**config.mk**
```make
export PLATFORM = ihp-sg13g2
export DESIGN_NAME = spi_slave_4mb
export DESIGN_NICKNAME = d
export VERILOG_FILES = /design/src/rtl/spi_slave_4mb.sv
export SDC_FILE = /design/constraint.sdc
export NUM_CORES = 1
export LEC_CHECK = 0
export BUFFER_PORTS_ARGS = -buffer_cell sg13g2_buf_2
export CORE_MARGIN = 24
export CORE_UTILIZATION = 52
export CTS_BUF_LIST = sg13g2_buf_8
export CTS_CLUSTER_DIAMETER = 120
export DETAILED_ROUTE_END_ITERATION = 8
export PLACE_DENSITY_LB_ADDON = 0.15
export SETUP_SLACK_MARGIN = 0.05
export SLEW_MARGIN = 30
export SYNTH_ARGS = -nofsm -noshare
export SYNTH_HDL_FRONTEND = slang
export SYNTH_SLANG_ARGS = --single-unit
```
**constraint.sdc**
```tcl
create_clock -name clk_100m -period 1.2 [get_ports clk_100m]
set_input_delay 0.24 -clock clk_100m [delete_from_list [all_inputs] [get_ports clk_100m]]
set_output_delay 0.24 -clock clk_100m [all_outputs]
set_load 0.02 [all_outputs]
```
**src/rtl/spi_slave_4mb.sv**
```systemverilog
// ----------------------------------------------------------------------------
// spi_slave_4mb
// SPI slave front end for the 4MB board register space. The SPI bus is
// oversampled on clk_100m and 56-bit frames (cmd[7:0], addr[15:0],
// data[31:0], MSB first, mode 0) are decoded into register writes and reads.
//
// Ports:
//   clk_100m       system clock
//   rst_n_syn      asynchronous active-low reset
//   spi_sclk       SPI clock from master (CPOL=0, CPHA=0)
//   spi_cs_n       chip select, active-low
//   spi_mosi       serial data from master
//   spi_miso       serial data to master
//   spi_miso_oe    MISO output enable (1 = drive)
//   addr           frame address, held until the next frame's address completes
//   data_mosi      write data, held until the next write completes
//   data_mosi_rdy  one-cycle strobe: addr/data_mosi hold a valid write
//   rd_req         one-cycle strobe: read requested at addr
//   rd_data        read value from the downstream register mux
//   frame_err      one-cycle strobe: aborted or malformed frame
// ----------------------------------------------------------------------------
module spi_slave_4mb #(
    parameter logic [7:0]  CMD_WRITE   = 8'h02,
    parameter logic [7:0]  CMD_READ    = 8'h03,
    parameter int unsigned SYNC_STAGES = 3
) (
    input  logic        clk_100m,
    input  logic        rst_n_syn,
    input  logic        spi_sclk,
    input  logic        spi_cs_n,
    input  logic        spi_mosi,
    output logic        spi_miso,
    output logic        spi_miso_oe,
    output logic [15:0] addr,
    output logic [31:0] data_mosi,
    output logic        data_mosi_rdy,
    output logic        rd_req,
    input  logic [31:0] rd_data,
    output logic        frame_err
);

    localparam int unsigned LAST = SYNC_STAGES - 1;
    localparam int unsigned PREV = SYNC_STAGES - 2;

    typedef enum logic [2:0] {
        IDLE,
        CMD,
        ADDR,
        WR_DATA,
        RD_DATA,
        IGNORE
    } state_t;

    logic [SYNC_STAGES-1:0] sclk_sync;
    logic [SYNC_STAGES-1:0] cs_sync;
    logic [SYNC_STAGES-1:0] mosi_sync;
    logic [SYNC_STAGES-1:0] flush_pipe;

    state_t      state;
    logic [5:0]  bit_cnt;
    logic [30:0] shift_in;
    logic [31:0] shifted;
    logic [31:0] miso_shift;
    logic        is_read;
    logic        rd_load;
    logic        cs_armed;

    logic sclk_rise;
    logic sclk_fall;
    logic cs_fall;
    logic cs_high;
    logic mosi_bit;
    logic sync_valid;

    // Synchronisers; index 0 is the newest sample.
    always_ff @(posedge clk_100m or negedge rst_n_syn) begin
        if (!rst_n_syn) begin
            sclk_sync  <= '0;
            cs_sync    <= '1;
            mosi_sync  <= '0;
            flush_pipe <= '0;
        end else begin
            sclk_sync  <= {sclk_sync[SYNC_STAGES-2:0], spi_sclk};
            cs_sync    <= {cs_sync[SYNC_STAGES-2:0], spi_cs_n};
            mosi_sync  <= {mosi_sync[SYNC_STAGES-2:0], spi_mosi};
            flush_pipe <= {flush_pipe[SYNC_STAGES-2:0], 1'b1};
        end
    end

    always_comb begin
        sclk_rise  = sclk_sync[PREV] & ~sclk_sync[LAST];
        sclk_fall  = ~sclk_sync[PREV] & sclk_sync[LAST];
        cs_fall    = ~cs_sync[PREV] & cs_sync[LAST];
        cs_high    = cs_sync[PREV];
        mosi_bit   = mosi_sync[LAST];
        sync_valid = flush_pipe[LAST];
        shifted    = {shift_in, mosi_bit};
    end

    always_ff @(posedge clk_100m or negedge rst_n_syn) begin
        if (!rst_n_syn) begin
            state         <= IDLE;
            bit_cnt       <= '0;
            shift_in      <= '0;
            miso_shift    <= '0;
            is_read       <= 1'b0;
            rd_load       <= 1'b0;
            cs_armed      <= 1'b0;
            addr          <= '0;
            data_mosi     <= '0;
            data_mosi_rdy <= 1'b0;
            rd_req        <= 1'b0;
            frame_err     <= 1'b0;
            spi_miso      <= 1'b0;
            spi_miso_oe   <= 1'b0;
        end else begin
            data_mosi_rdy <= 1'b0;
            rd_req        <= 1'b0;
            frame_err     <= 1'b0;
            rd_load       <= rd_req;

            // rd_data is valid the cycle after rd_req.
            if (rd_load) begin
                miso_shift <= rd_data;
            end

            // The cs_n chain resets to "high", so a reset taken while cs_n is
            // held low would look like a falling edge once the chain flushes.
            // Only arm frame start after a genuine high has been sampled.
            if (cs_high && sync_valid) begin
                cs_armed <= 1'b1;
            end

            if (state == IDLE) begin
                if (cs_fall && cs_armed) begin
                    state   <= CMD;
                    bit_cnt <= '0;
                end
            end else if (cs_high) begin
                state       <= IDLE;
                spi_miso    <= 1'b0;
                spi_miso_oe <= 1'b0;
                // A read counts as complete once all 56 rises are in; a
                // cs_n pulse with no sclk edges is a silent glitch.
                if (state == RD_DATA) begin
                    frame_err <= (bit_cnt != 6'd56);
                end else begin
                    frame_err <= (state != IGNORE) && (bit_cnt != '0);
                end
            end else begin
                case (state)
                    CMD: begin
                        if (sclk_rise) begin
                            shift_in <= shifted[30:0];
                            bit_cnt  <= bit_cnt + 6'd1;
                            if (bit_cnt == 6'd7) begin
                                is_read <= (shifted[7:0] == CMD_READ);
                                if ((shifted[7:0] == CMD_WRITE) ||
                                    (shifted[7:0] == CMD_READ)) begin
                                    state <= ADDR;
                                end else begin
                                    state     <= IGNORE;
                                    frame_err <= 1'b1;
                                end
                            end
                        end
                    end
                    ADDR: begin
                        if (sclk_rise) begin
                            shift_in <= shifted[30:0];
                            bit_cnt  <= bit_cnt + 6'd1;
                            if (bit_cnt == 6'd23) begin
                                addr <= shifted[15:0];
                                if (is_read) begin
                                    state       <= RD_DATA;
                                    rd_req      <= 1'b1;
                                    spi_miso_oe <= 1'b1;
                                end else begin
                                    state <= WR_DATA;
                                end
                            end
                        end
                    end
                    WR_DATA: begin
                        if (sclk_rise) begin
                            shift_in <= shifted[30:0];
                            bit_cnt  <= bit_cnt + 6'd1;
                            if (bit_cnt == 6'd55) begin
                                data_mosi     <= shifted;
                                data_mosi_rdy <= 1'b1;
                                state         <= IGNORE;
                            end
                        end
                    end
                    RD_DATA: begin
                        if (sclk_rise) begin
                            bit_cnt <= bit_cnt + 6'd1;
                        end
                        // Falls 24..55 present bits 31..0; fall 56 ends the read.
                        if (sclk_fall) begin
                            if (bit_cnt == 6'd56) begin
                                spi_miso <= 1'b0;
                                state    <= IGNORE;
                            end else begin
                                spi_miso   <= miso_shift[31];
                                miso_shift <= {miso_shift[30:0], 1'b0};
                            end
                        end
                    end
                    default: begin
                    end
                endcase
            end
        end
    end

endmodule

```
==> results of run 1 <==
-- how the worst max path moves through the flow --
stage                                       from                       end  slack [ps]  depth (start not counted)
final                     bit_cnt[0]$_DFFE_PN0P_      state[0]$_DFFE_PN0P_          50                          5
after global routing      bit_cnt[0]$_DFFE_PN0P_      state[0]$_DFFE_PN0P_         -50                          5
after CTS                 sclk_sync[1]$_DFF_PN0_  data_mosi[0]$_DFFE_PN0P_          50                          7
after detailed placement  bit_cnt[2]$_DFFE_PN0P_       addr[7]$_DFFE_PN0P_          -2                          5
after global placement    sclk_sync[1]$_DFF_PN0_      addr[12]$_DFFE_PN0P_         -20                          6
after floorplan             state[1]$_DFFE_PN0P_      state[0]$_DFFE_PN0P_          50                          7
-- kinds of logic (layout without fill, tap and decap cells) --
family,after synthesis,in the layout
flip-flops,140,140
AND/OR/NAND/NOR,131,131
AO/OA/AOI/OAI,85,85
multiplexers,83,83
buffers and inverters,45,265
XOR/XNOR,7,7
other,1,1
-- layer usage --
layer	share of wire [%]	GRT usage (%)	wire length [µm]	vias up
Metal1	-	-	-	2241
Metal2	52	16.0	9800	1902
Metal3	46	11.4	8680	64
Metal4	2.0	0	370	0
Metal5	0	0	0	-
-- power by group through the flow --
stage | registers (mW) | logic, mW | clock network [mW]
floorplan | 6.58 | 0.805 | 0
global placement | 6.61 | 1.05 | 0
detailed placement | 6.62 | 1.07 | 0
CTS | 6.59 | 1.09 | 4.55
global route | 6.60 | 1.27 | 4.79
finish | 6.59 | 1.17 | 4.51
-- critical path: cells and delay by family, from the launching register on --
kind | cells | cell delay (ps)
muxes | 1 | 200
AOI/OAI and AO/OA | 1 | 180
DFF | 1 | 190
buffers and inverters | 1 | 120
and+or+nand+nor | 2 | 340
-- sequential cells by signal, summed over array words and instances (netlist names), 3 cells and up --
register and count:
cs_sync 3, state 3, sclk_sync 3, mosi_sync 3, flush_pipe 3, bit_cnt 6, data_mosi 32, miso_shift 32
addr 16, shift_in 31
-- what timing repair did --
item / CTS / global route
endpoints found under the setup margin: 75 / 91
cloned: 0 / 0
resized for setup: 8 / 27
setup buffers: 5 / 11
endpoints found under the hold margin: 0 / 0
hold buffers: 0 / 0
pin swaps: 5 / 19
-- synth_stat cells (2+ instances only) --
master      n  area share, %
xnor2_1     2           0.27
or2_1       2           0.17
nor2_2      2           0.20
buf_1       9           0.60
nand4_1     9           0.90
buf_4       8            1.1
or3_1       4           0.47
a21oi_1    67            5.6
nor3_1      3           0.25
nand2b_1    3           0.25
xor2_1      5           0.66
buf_2      16            1.3
buf_8       2           0.43
nor2b_1    33            2.7
nor2_1     50            3.3
dfrbpq_1  140             63
a221oi_1    3           0.40
o21ai_1    12            1.0
mux2_1     83             14
inv_1       9           0.45
nand3_1     9           0.75
nor3_2      2           0.30
a22oi_1     2           0.20
nand2_1     4           0.27
and3_1      2           0.23
-- layout by cell type, fill, tap and decap left out, types with 5 or more instances in the layout --
cell type  Yosys  final
buf_2         16    110
nor2b_1       33     32
buf_8          2     59
mux2_1        83     83
nor2_1        50     48
inv_1          9     22
a21oi_1       67     66
nand4_1        9      9
xor2_1         5      5
o21ai_1       12     12
buf_1          9     65
dfrbpq_1     140    133
buf_4          8      5
nand3_1        9      9
dfrbpq_2       0      7
-- area by class of cell --
class	instances	share of cell area, %
sequential	140	50.1
multi-input combinational	306	26.3
timing repair buffer	194	14.3
clock buffer	49	8.42
clock inverter	13	0.516
inverter	9	0.357
tie	1	0.0529
==> impl_results.md, run 1 <==
* Post-Route WL at between 15000 and 20000 µm
* Worst Reg-to-Reg Cells at 5
* DR iter-0 viols at between 150 and 200
* Reg2reg end: state[0]$_DFFE_PN0P_
* Dpl hpwl at 13500 µm
* Top FF cell, synth: dfrbpq_1
* Syn avg cell area at approximately 22 µm²
* Area taken by multi-input logic gates at 3610 µm²
* Die area at 37200 µm²
* Vias per std cell at roughly 5.9
* Post-route ant nets at 0
* DR DRC count at 0
* Slew @ Worst Pin at about 230 ps
* Pre-CTS worst setup slack at -2.12 ps
* Distinct cells, synth at 36
* Max Cap Viol at 0
* Final cell count without fillers at 712
* Clock Skew at 10.0 ps
* Fin util at between 60% and 70%
* Sequential power share at a little over half
* Vias at 4207
* Outcome: finished with violations
* Row cnt at 37
* Cell area after layout at 13700 µm²
* Drt pass-1 iters at 4
* Max clock buf depth at 3
* IO Pins at 90
* Clk network pwr share at a little under two fifths
* Psw at roughly 2.2 mW
* Crit start category: register
* Hold depth at 1
* Die height at ~190 µm
* Initial core utilization at 54.0%
* Worst R2R Setup Slack at about 54 ps
* H-Tree Depth at 5
* Internal power at 10.0 mW
* Sink Count at between 100 and 150
* Root buf cell: buf_8
* Total CTS buffers at a little under 50
* CTS tree: done
* Pwr Total at around 12 mW
* Register area share after synthesis at between 60% and 70%
* RSZ-0062 raised after global routing: true
* Cell Area, Synth at 10900 µm²
* Placed cell area at 12200 µm²
* XOR/XNOR Fraction of Synth Area at less than 1%
* Gpl congestion at slightly above 0.5
* Relative slew slack at 90.7%
* Simple-Gate Fraction of Synth Area at a little over a tenth
* Final nets at between 700 and 800
* Die Wd at 193 µm
* First-pass GRT wire length at a little under 30000 µm
* Fin crit period at 1150 ps
* Lkg Pwr at just over 500 nW
* Fill cells at ~900
* Setup ws final at approximately 54 ps
* Worst path cell trace: nand3_1 > buf_1 > or3_1 > a221oi_1 > mux2_1
* DP Cell Count at roughly 630
* Final hold slack at 34.5 ps
* Core ar. at slightly above 20000 µm²
* Critical path peak fanout at 4
* Pins over their fanout limit at 1
* Worst Min Path Start: spi_sclk
* Pwr Density at a little under 900 nW/µm²
* Area delta synth->final at 25.7%
* Power share of the combinational group at 9.6%
* Clk pin slew, worst setup/hold paths at 20 ps
* Congestion Overflow GR at 0
* Gate Count Post-Synth at around 500
* RR Startpoint: bit_cnt[0]$_DFFE_PN0P_
* Pin count of the biggest net entering global routing at 17
* Total track usage at roughly 6.7%
* Hold Path Class: primary input to register
* Setup TNS Final at 0 ps
* # port buffers at roughly 90
* Period Utilization, post-route at between 90 and 100%
* YS warnings at 1
* Slowest CP cell: mux2_1
* CP max stage delay at around 200 ps
* Clock Latency Late Sink at 300 ps
* Antenna violations before repair at 0
* # diodes at 0
* Register Area at ~6900 µm²
* Tap Cells at 0
* Worst EP required at approximately 1400 ps
* Min-Delay Endpoint: sclk_sync[0]$_DFF_PN0_
* Mux contribution to synthesized area at around 14%
* Share of post-route cells with drive strength above 1 at about 28%
* Max Slew Vio Count at 0
* Final setup vio count at 0
* CP arrival at 1320 ps
* Synthesized Nets at about 530
* Worst setup EP type: register
* Largest family of logic cells by synthesized area: multiplexers
* Peak VDD IR at around 13 mV
* Fmax at 873 MHz
* DR WL/cell at around 26 µm
* Seq cells post-synth at 140
* Hold Fails Final Rpt at 0
* Critical path class: register to register
* Vias in the first global route at 4480
* Net Sw Frac at 18.3%
* Failing checks: fanout limit
* Compound-gate portion of the synthesized area at under 10%
(Power assumes the default switching activity.)
==> run 2, diff against run 1 <==
--- a/config.mk
+++ b/config.mk
@@ -5,6 +5,7 @@
 export SDC_FILE = /design/constraint.sdc
 export NUM_CORES = 1
 export LEC_CHECK = 0
+export ABC_AREA = 1
 export BUFFER_PORTS_ARGS = -buffer_cell sg13g2_buf_2
 export CORE_MARGIN = 24
 export CORE_UTILIZATION = 52
==> constraint.sdc (replaced) <==
create_clock -name clk_100m -period 1.2 [get_ports clk_100m]
set_input_delay 0.24 -clock clk_100m [delete_from_list [all_inputs] [get_ports clk_100m]]
set_output_delay 0.24 -clock clk_100m [all_outputs]
set_load 0.01 [all_outputs]
==> impl_results.md, run 2 <==
* Sequential power share at 55.3% (+1.6 points)
* Slew @ Worst Pin at 244 ps (+11.6 ps)
* Commonest non-fill, non-tap cells in the layout: nand2_1, dfrbpq_1, buf_2
* Clock Latency Late Sink at 300 ps (about the same)
* Post-route ant nets at 0 (unchanged)
* Yosys top cell by area: dfrbpq_1
* # diodes at 0 (unchanged)
* Worst EP required at 1360 ps (-20 ps)
* Critical path peak fanout at 8 (+4)
* Top cell type's share of synthesized area at 61.6% (-1.2 points)
* Vias in the first global route at 5101 (+14%)
* CP arrival at 1330 ps (about the same)
* CP startpoint: state[1]$_DFFE_PN0P_
* H-Tree Depth at 5 (unchanged)
* Max clock buf depth at 3 (unchanged)
* Commonest non-fill, non-tap cell in the layout: nand2_1
* Pwr Density at 953 nW/µm² (+6.5%)
* IO Pins at 90 (unchanged)
* Net Sw Frac at 19.5% (+1.1 points)
* Vias per std cell at 5.68 (-3.9%)
* Simple-Gate Fraction of Synth Area at 24.2% (+13 points)
* Failing checks: fanout limit
* Psw at 2.66 mW (+18%)
* Largest cells by area after synthesis: dfrbpq_1, nand2_1, o21ai_1
* Crit start category: register
* Tap Cells at 0 (unchanged)
* Area delta synth->final at 28.7%
* Clk network pwr share at 33.2% (-3.6 points)
* Critical path class: register to register
* Final setup vio count at 0 (unchanged)
* # port buffers at 89 (unchanged)
* Seq cells post-synth at 140 (unchanged)
* Top FF cell, synth: dfrbpq_1
* Fin crit period at 1170 ps (+25.7 ps)
* Dpl hpwl at 15200 µm (+12%)
* CTS tree: done
* Share of post-route cells with drive strength above 1 at 31.5% (+3.6 points)
* Hold Path Class: primary input to register
* Largest regs: data_mosi (32), miso_shift (32), shift_in (31)
* Total track usage at 7.45% (+0.72 points)
* Syn avg cell area at 17.9 µm² (-19%)
* Final nets at 886 (+20%)
* Fmax at 854 MHz (-2.2%)
* Pins over their fanout limit at 1 (unchanged)
* Final hold slack at 37.2 ps (+2.67 ps)
* DR DRC count at 0 (unchanged)
* Hold Fails Final Rpt at 0 (unchanged)
* Cell area after layout at 14300 µm² (+4.4%)
* RR Startpoint: state[1]$_DFFE_PN0P_
* Power share of the combinational group at 11.6% (+2.0 points)
* DR WL Metal4 at 195 µm (-47%)
* Largest family of logic cells by synthesized area: simple AND/OR/NAND/NOR gates
* YS warnings at 1 (unchanged)
* Antenna violations before repair at 0 (unchanged)
* DR iter-0 viols at 275 (+67%)
* Metal2 Wirelength at 11900 µm (+21%)
* Final cell count without fillers at 859 (+21%)
* Gpl congestion at 0.505 (-0.71%)
* Distinct cells, synth at 30 (-17%)
* Vias at 4880 (+16%)
* Congestion Overflow GR at 0 (unchanged)
* Die Wd at 194 µm (+0.73%)
* Relative slew slack at 90.3% (-0.46 points)
* Period Utilization, post-route at 97.6% (+2.1 points)
* Lkg Pwr at 526 nW (+1.7%)
* Pin count of the biggest net entering global routing at 17 (unchanged)
* Max Slew Vio Count at 0 (unchanged)
* Clk pin slew, worst setup/hold paths at 30 ps (about the same)
* Row cnt at 38 (+2.7%)
* Die area at 37800 µm² (+1.5%)
* Die height at 194 µm (+0.73%)
* Worst Min Path Start: spi_mosi
* Mux contribution to synthesized area at 0.163% (-14 points)
* Gate Count Post-Synth at 622 (+26%)
* Internal power at 11.0 mW (+9.6%)
* XOR/XNOR Fraction of Synth Area at 0% (-0.93 points)
* Drt pass-1 iters at 4 (unchanged)
* Cell Area, Synth at 11100 µm² (+1.9%)
* Synth cell count leaders: dfrbpq_1, nand2_1, o21ai_1, inv_1, nand3_1
* Initial core utilization at 53.1% (-0.93 points)
* Outcome: finished with violations
* Register area share after synthesis at 61.6% (-1.2 points)
* Compound-gate portion of the synthesized area at 7.97% (+0.69 points)
* Total CTS buffers at 49 (unchanged)
* Peak VDD IR at 36.9 mV (+190%)
* Wire length on Metal3 at 9010 µm (+3.8%)
* DP Cell Count at 770 (+21%)
* Sink Count at 140 (unchanged)
* Placed cell area at 12400 µm² (+2.1%)
* RSZ-0062 raised after global routing: true
* Worst setup EP type: register
* Root buf cell: buf_8
* Synthesized Nets at 659 (+25%)
* Core ar. at 21000 µm² (+3.7%)
* Post-Route WL at 21100 µm (+12%)
* Clock Skew at 9.48 ps (-0.519 ps)
* Max Cap Viol at 0 (unchanged)
* Pwr Total at 13.6 mW (+11%)
* DR WL/cell at 24.5 µm (-7.3%)
* First-pass GRT wire length at 32200 µm (+11%)
-- run 2: worst max-delay path: stages, from the launching register on --
cell	delay, ps
dfrbpq_1	190
inv_2	40
nand2_2	50
nor2_2	80
nand2_2	80
nor3_2	130
buf_1	110
nor2_2	50
buf_8	100
buf_16	80
nand2_2	30
nand3_1	100
-- run 2: what timing repair did --
item,CTS,global route
setup buffers,9,18
hold endpoints to repair,0,1
hold buffers,0,1
resized for setup,12,69
pin swaps,4,25
setup endpoints to repair,67,105
-- run 2: layout make-up --
type / instances / area (µm²)
flip-flops and latches: 140 / 6870
fillers: 977 / 6640
multi-input cells: 397 / 3650
repair buffers: 209 / 2290
clock buffers: 49 / 1160
inverters: 51 / 285
clock inverters: 12 / 65.3
tie cells: 1 / 7.26
-- run 2: metal layers --
layer	track usage, %	vias to the layer above	part of all wire (%)
Metal1	-	2613	-
Metal2	18.8	2208	56
Metal3	11.8	57	43
Metal4	0	2	0.93
Metal5	0	-	0.0047
-- run 2: power by group through the flow --
stage | combinational, mW | clock (mW) | sequential [mW]
finish | 1.58 | 4.52 | 7.54
global placement | 1.36 | 0 | 7.56
global route | 1.76 | 4.81 | 7.59
detailed placement | 1.39 | 0 | 7.57
floorplan | 0.982 | 0 | 7.51
CTS | 1.43 | 4.57 | 7.54
-- run 2: kinds of logic after synthesis --
| kind of cell | count (synthesis) |
|---|---|
| AOI/OAI and AO/OA | 96 |
| buffers and inverters | 84 |
| DFF | 140 |
| muxes | 1 |
| other | 1 |
| and+or+nand+nor | 300 |
-- run 2: final timing paths --
kind                                            end  slack [ps]  cells past startpoint
setup / recovery            miso_shift[2]$_DFF_PN0_          30                     11
hold / removal               mosi_sync[0]$_DFF_PN0_          40                      1
setup reg to reg            miso_shift[2]$_DFF_PN0_          30                     11
hold reg to reg              sclk_sync[1]$_DFF_PN0_         190                      0
max in group asynchronous   miso_shift[7]$_DFF_PN0_         570                      3
min in group asynchronous  shift_in[16]$_DFFE_PN0P_         220                      1
-- run 2: per-stage QoR --
step	setup WS (ps)	TNS, ps	util (%)
after CTS	41.0	0	65.5
after floorplan	159	0	-
after detailed placement	-70.6	-649	59.2
after global routing	-69.1	-690	68.3
final	28.8	0	68.3
after global placement	-3.69	-3.69	59.2
==> run 3, diff against run 2 <==
--- a/config.mk
+++ b/config.mk
@@ -7,9 +7,9 @@
 export LEC_CHECK = 0
 export ABC_AREA = 1
 export BUFFER_PORTS_ARGS = -buffer_cell sg13g2_buf_2
-export CORE_MARGIN = 24
+export CORE_MARGIN = 25
 export CORE_UTILIZATION = 52
-export CTS_BUF_LIST = sg13g2_buf_8
+export CTS_BUF_LIST = sg13g2_buf_2
 export CTS_CLUSTER_DIAMETER = 120
 export DETAILED_ROUTE_END_ITERATION = 8
 export PLACE_DENSITY_LB_ADDON = 0.15
==> impl_results.md, run 3 (same netlist as run 2, synthesis figures left out) <==
* Die area at 38500 µm² (+2.1%)
* RSZ-0062 raised after global routing: true
* CTS tree: done
* Setup TNS Final at 0 ps (unchanged)
* Total CTS buffers at 49 (unchanged)
* Clk pin slew, worst setup/hold paths at 60 ps (+30 ps)
* Pwr Total at 11.2 mW (-18%)
* Critical path depth in cells at 6 (-5)
* Sink Count at 140 (unchanged)
* Initial core utilization at 53.3% (+0.18 points)
* Worst Reg-to-Reg Cells at 6 (-5)
* Lkg Pwr at 522 nW (-0.82%)
* Vias per std cell at 5.72 (+0.69%)
* Period Utilization, post-route at 97.7% (+0.11 points)
* Die Wd at 196 µm (+1.0%)
* Antenna violations before repair at 0 (unchanged)
* Pins over their fanout limit at 1 (unchanged)
* First-pass GRT wire length at 33200 µm (+3.3%)
* Drt pass-1 iters at 4 (unchanged)
* Hold Fails Final Rpt at 0 (unchanged)
* Root buf cell: buf_2
* Max Slew Vio Count at 0 (unchanged)
* Pre-CTS worst setup slack at -77.4 ps (-6.75 ps)
* DR WL/cell at 24.0 µm (-2.2%)
* Core ar. at 20900 µm² (-0.33%)
* Fin crit period at 1170 ps (+1.33 ps)
* Vias at 5171 (+6.0%)
* Hold Path Class: primary input to register
* Crit start category: register
* Dpl hpwl at 15300 µm (+0.63%)
* Die height at 196 µm (+1.0%)
* Critical path class: register to register
* # diodes at 0 (unchanged)
* IO Pins at 90 (unchanged)
* Final hold slack at 45.7 ps (+8.53 ps)
* Worst path cell trace: nand2b_1 > nor3_2 > nand4_1 > buf_4 > buf_4 > o21ai_1
* Pwr Density at 793 nW/µm² (-17%)
* Peak VDD IR at 13.5 mV (-63%)
* Fin util at 67.5% (-0.87 points)
* DP Cell Count at 771 (+0.13%)
* Clock Skew at 21.4 ps (+11.9 ps)
* Final nets at 931 (+5.1%)
* Slowest CP cell: dfrbpq_2
* # port buffers at 89 (unchanged)
* Cell area after layout at 14100 µm² (-1.6%)
* Row cnt at 38 (unchanged)
* Wire length on Metal3 at 8940 µm (-0.78%)
* Pin count of the biggest net entering global routing at 17 (unchanged)
* Worst setup EP type: register
* Commonest non-fill, non-tap cell in the layout: buf_2
* H-Tree Depth at 5 (unchanged)
* Final cell count without fillers at 904 (+5.2%)
* Buf/Inv on CP at 2 (-2)
* Hold depth at 3 (+2)
* Gpl congestion at 0.513 (+1.6%)
* Share of post-route cells with drive strength above 1 at 29.8% (-1.8 points)
* Slew @ Worst Pin at 233 ps (-11.2 ps)
* Cell mode on critical path: buf_4
* Worst EP required at 1480 ps (+120 ps)
* Largest regs: data_mosi (32), miso_shift (32), shift_in (31)
* Setup ws final at 27.5 ps (-1.33 ps)
* DR iter-0 viols at 267 (-2.9%)
* CP arrival at 1460 ps (+130 ps)
* Post-Route WL at 21700 µm (+3.0%)
* Relative slew slack at 90.7% (+0.45 points)
* Final setup vio count at 0 (unchanged)
* Vias in the first global route at 5264 (+3.2%)
* Outcome: finished with violations
* DR WL Metal4 at 875 µm (+350%)
* Area delta synth->final at 26.6%
* Max Cap Viol at 0 (unchanged)
* DR DRC count at 0 (unchanged)
* Post-route ant nets at 0 (unchanged)
* Failing checks: fanout limit
* Fmax at 853 MHz (-0.11%)
* Tap Cells at 0 (unchanged)
* Fill cells at 992 (+1.5%)
* Max clock buf depth at 3 (unchanged)
* Congestion Overflow GR at 0 (unchanged)
* Clock Latency Late Sink at 430 ps (+130 ps)
* CP max stage delay at 220 ps (+30 ps)
* Placed cell area at 12300 µm² (-0.58%)
* Critical path peak fanout at 8 (unchanged)
* Crit-path leading delay family: simple AND/OR/NAND/NOR gates
* Metal2 Wirelength at 11900 µm (about the same)
* Commonest non-fill, non-tap cells in the layout: buf_2, nand2_1, dfrbpq_1
* Total track usage at 7.33% (-0.12 points)
[run 3: cell count changes in the layout (fill, tap and decap cells not counted), moves of 2 or more]
| cell | previous run | this run |
|---|---|---|
| dfrbpq_1 | 134 | 130 |
| buf_1 | 58 | 76 |
| dfrbpq_2 | 6 | 10 |
| inv_2 | 4 | 1 |
| buf_8 | 68 | 15 |
| nand2_1 | 135 | 131 |
| buf_4 | 13 | 10 |
| inv_1 | 59 | 62 |
| nand2_2 | 39 | 43 |
| buf_2 | 114 | 166 |
| dlygate4sd3_1 | 1 | 34 |
| buf_16 | 4 | 2 |
[run 3: where the power goes]
group / internal (mW) / switching, mW / total (mW)
Sequential: 7.18 / 0.318 / 7.50
Clock: 0.832 / 1.14 / 1.97
Combinational: 0.826 / 0.886 / 1.71
Total: 8.84 / 2.34 / 11.2
[run 3: worst reg2reg max path: stages (launching register included)]
cell and delay, ps:
dfrbpq_2 220, nand2b_1 140, nor3_2 140, nand4_1 180
buf_4 160, buf_4 100, o21ai_1 90
[run 3: worst paths after layout]
| path | slack, ps | endpoint | start |
|---|---|---|---|
| min | 50 | miso_shift[29]$_DFF_PN0_ | rd_data[29] |
| min in group asynchronous | 130 | shift_in[20]$_DFFE_PN0P_ | rst_n_syn |
| min reg2reg | 190 | mosi_sync[2]$_DFF_PN0_ | mosi_sync[1]$_DFF_PN0_ |
| max in group asynchronous | 650 | shift_in[13]$_DFFE_PN0P_ | rst_n_syn |
| max reg2reg | 30 | addr[15]$_DFFE_PN0P_ | bit_cnt[3]$_DFFE_PN0P_ |
| max | 30 | addr[15]$_DFFE_PN0P_ | bit_cnt[3]$_DFFE_PN0P_ |
[run 3: cell type report]
type / instances / area (µm²) / share of cell area (%)
clock buffers: 49 / 445 / 3.15
tie cells: 1 / 7.26 / 0.0515
inverters: 51 / 279 / 1.98
flip-flops and latches: 140 / 6880 / 48.8
repair buffers: 254 / 2760 / 19.6
clock inverters: 12 / 65.3 / 0.463
multi-input cells: 397 / 3660 / 26.0
[run 3: metal layers]
| layer | global-route usage [%] | vias up | share of wire [%] |
|---|---|---|---|
| Metal5 | 0 | - | 0.097 |
| Metal1 | - | 2696 | - |
| Metal3 | 11.0 | 114 | 41 |
| Metal2 | 19.0 | 2357 | 55 |
| Metal4 | 0.206 | 4 | 4.0 |
[run 3: repair_timing]
| item | in CTS | in global routing |
|---|---|---|
| endpoints found under the setup margin | 79 | 108 |
| hold buffers | 23 | 11 |
| resized for setup | 32 | 45 |
| setup buffers | 12 | 27 |
| pin swaps | 8 | 25 |
| endpoints found under the hold margin | 23 | 11 |
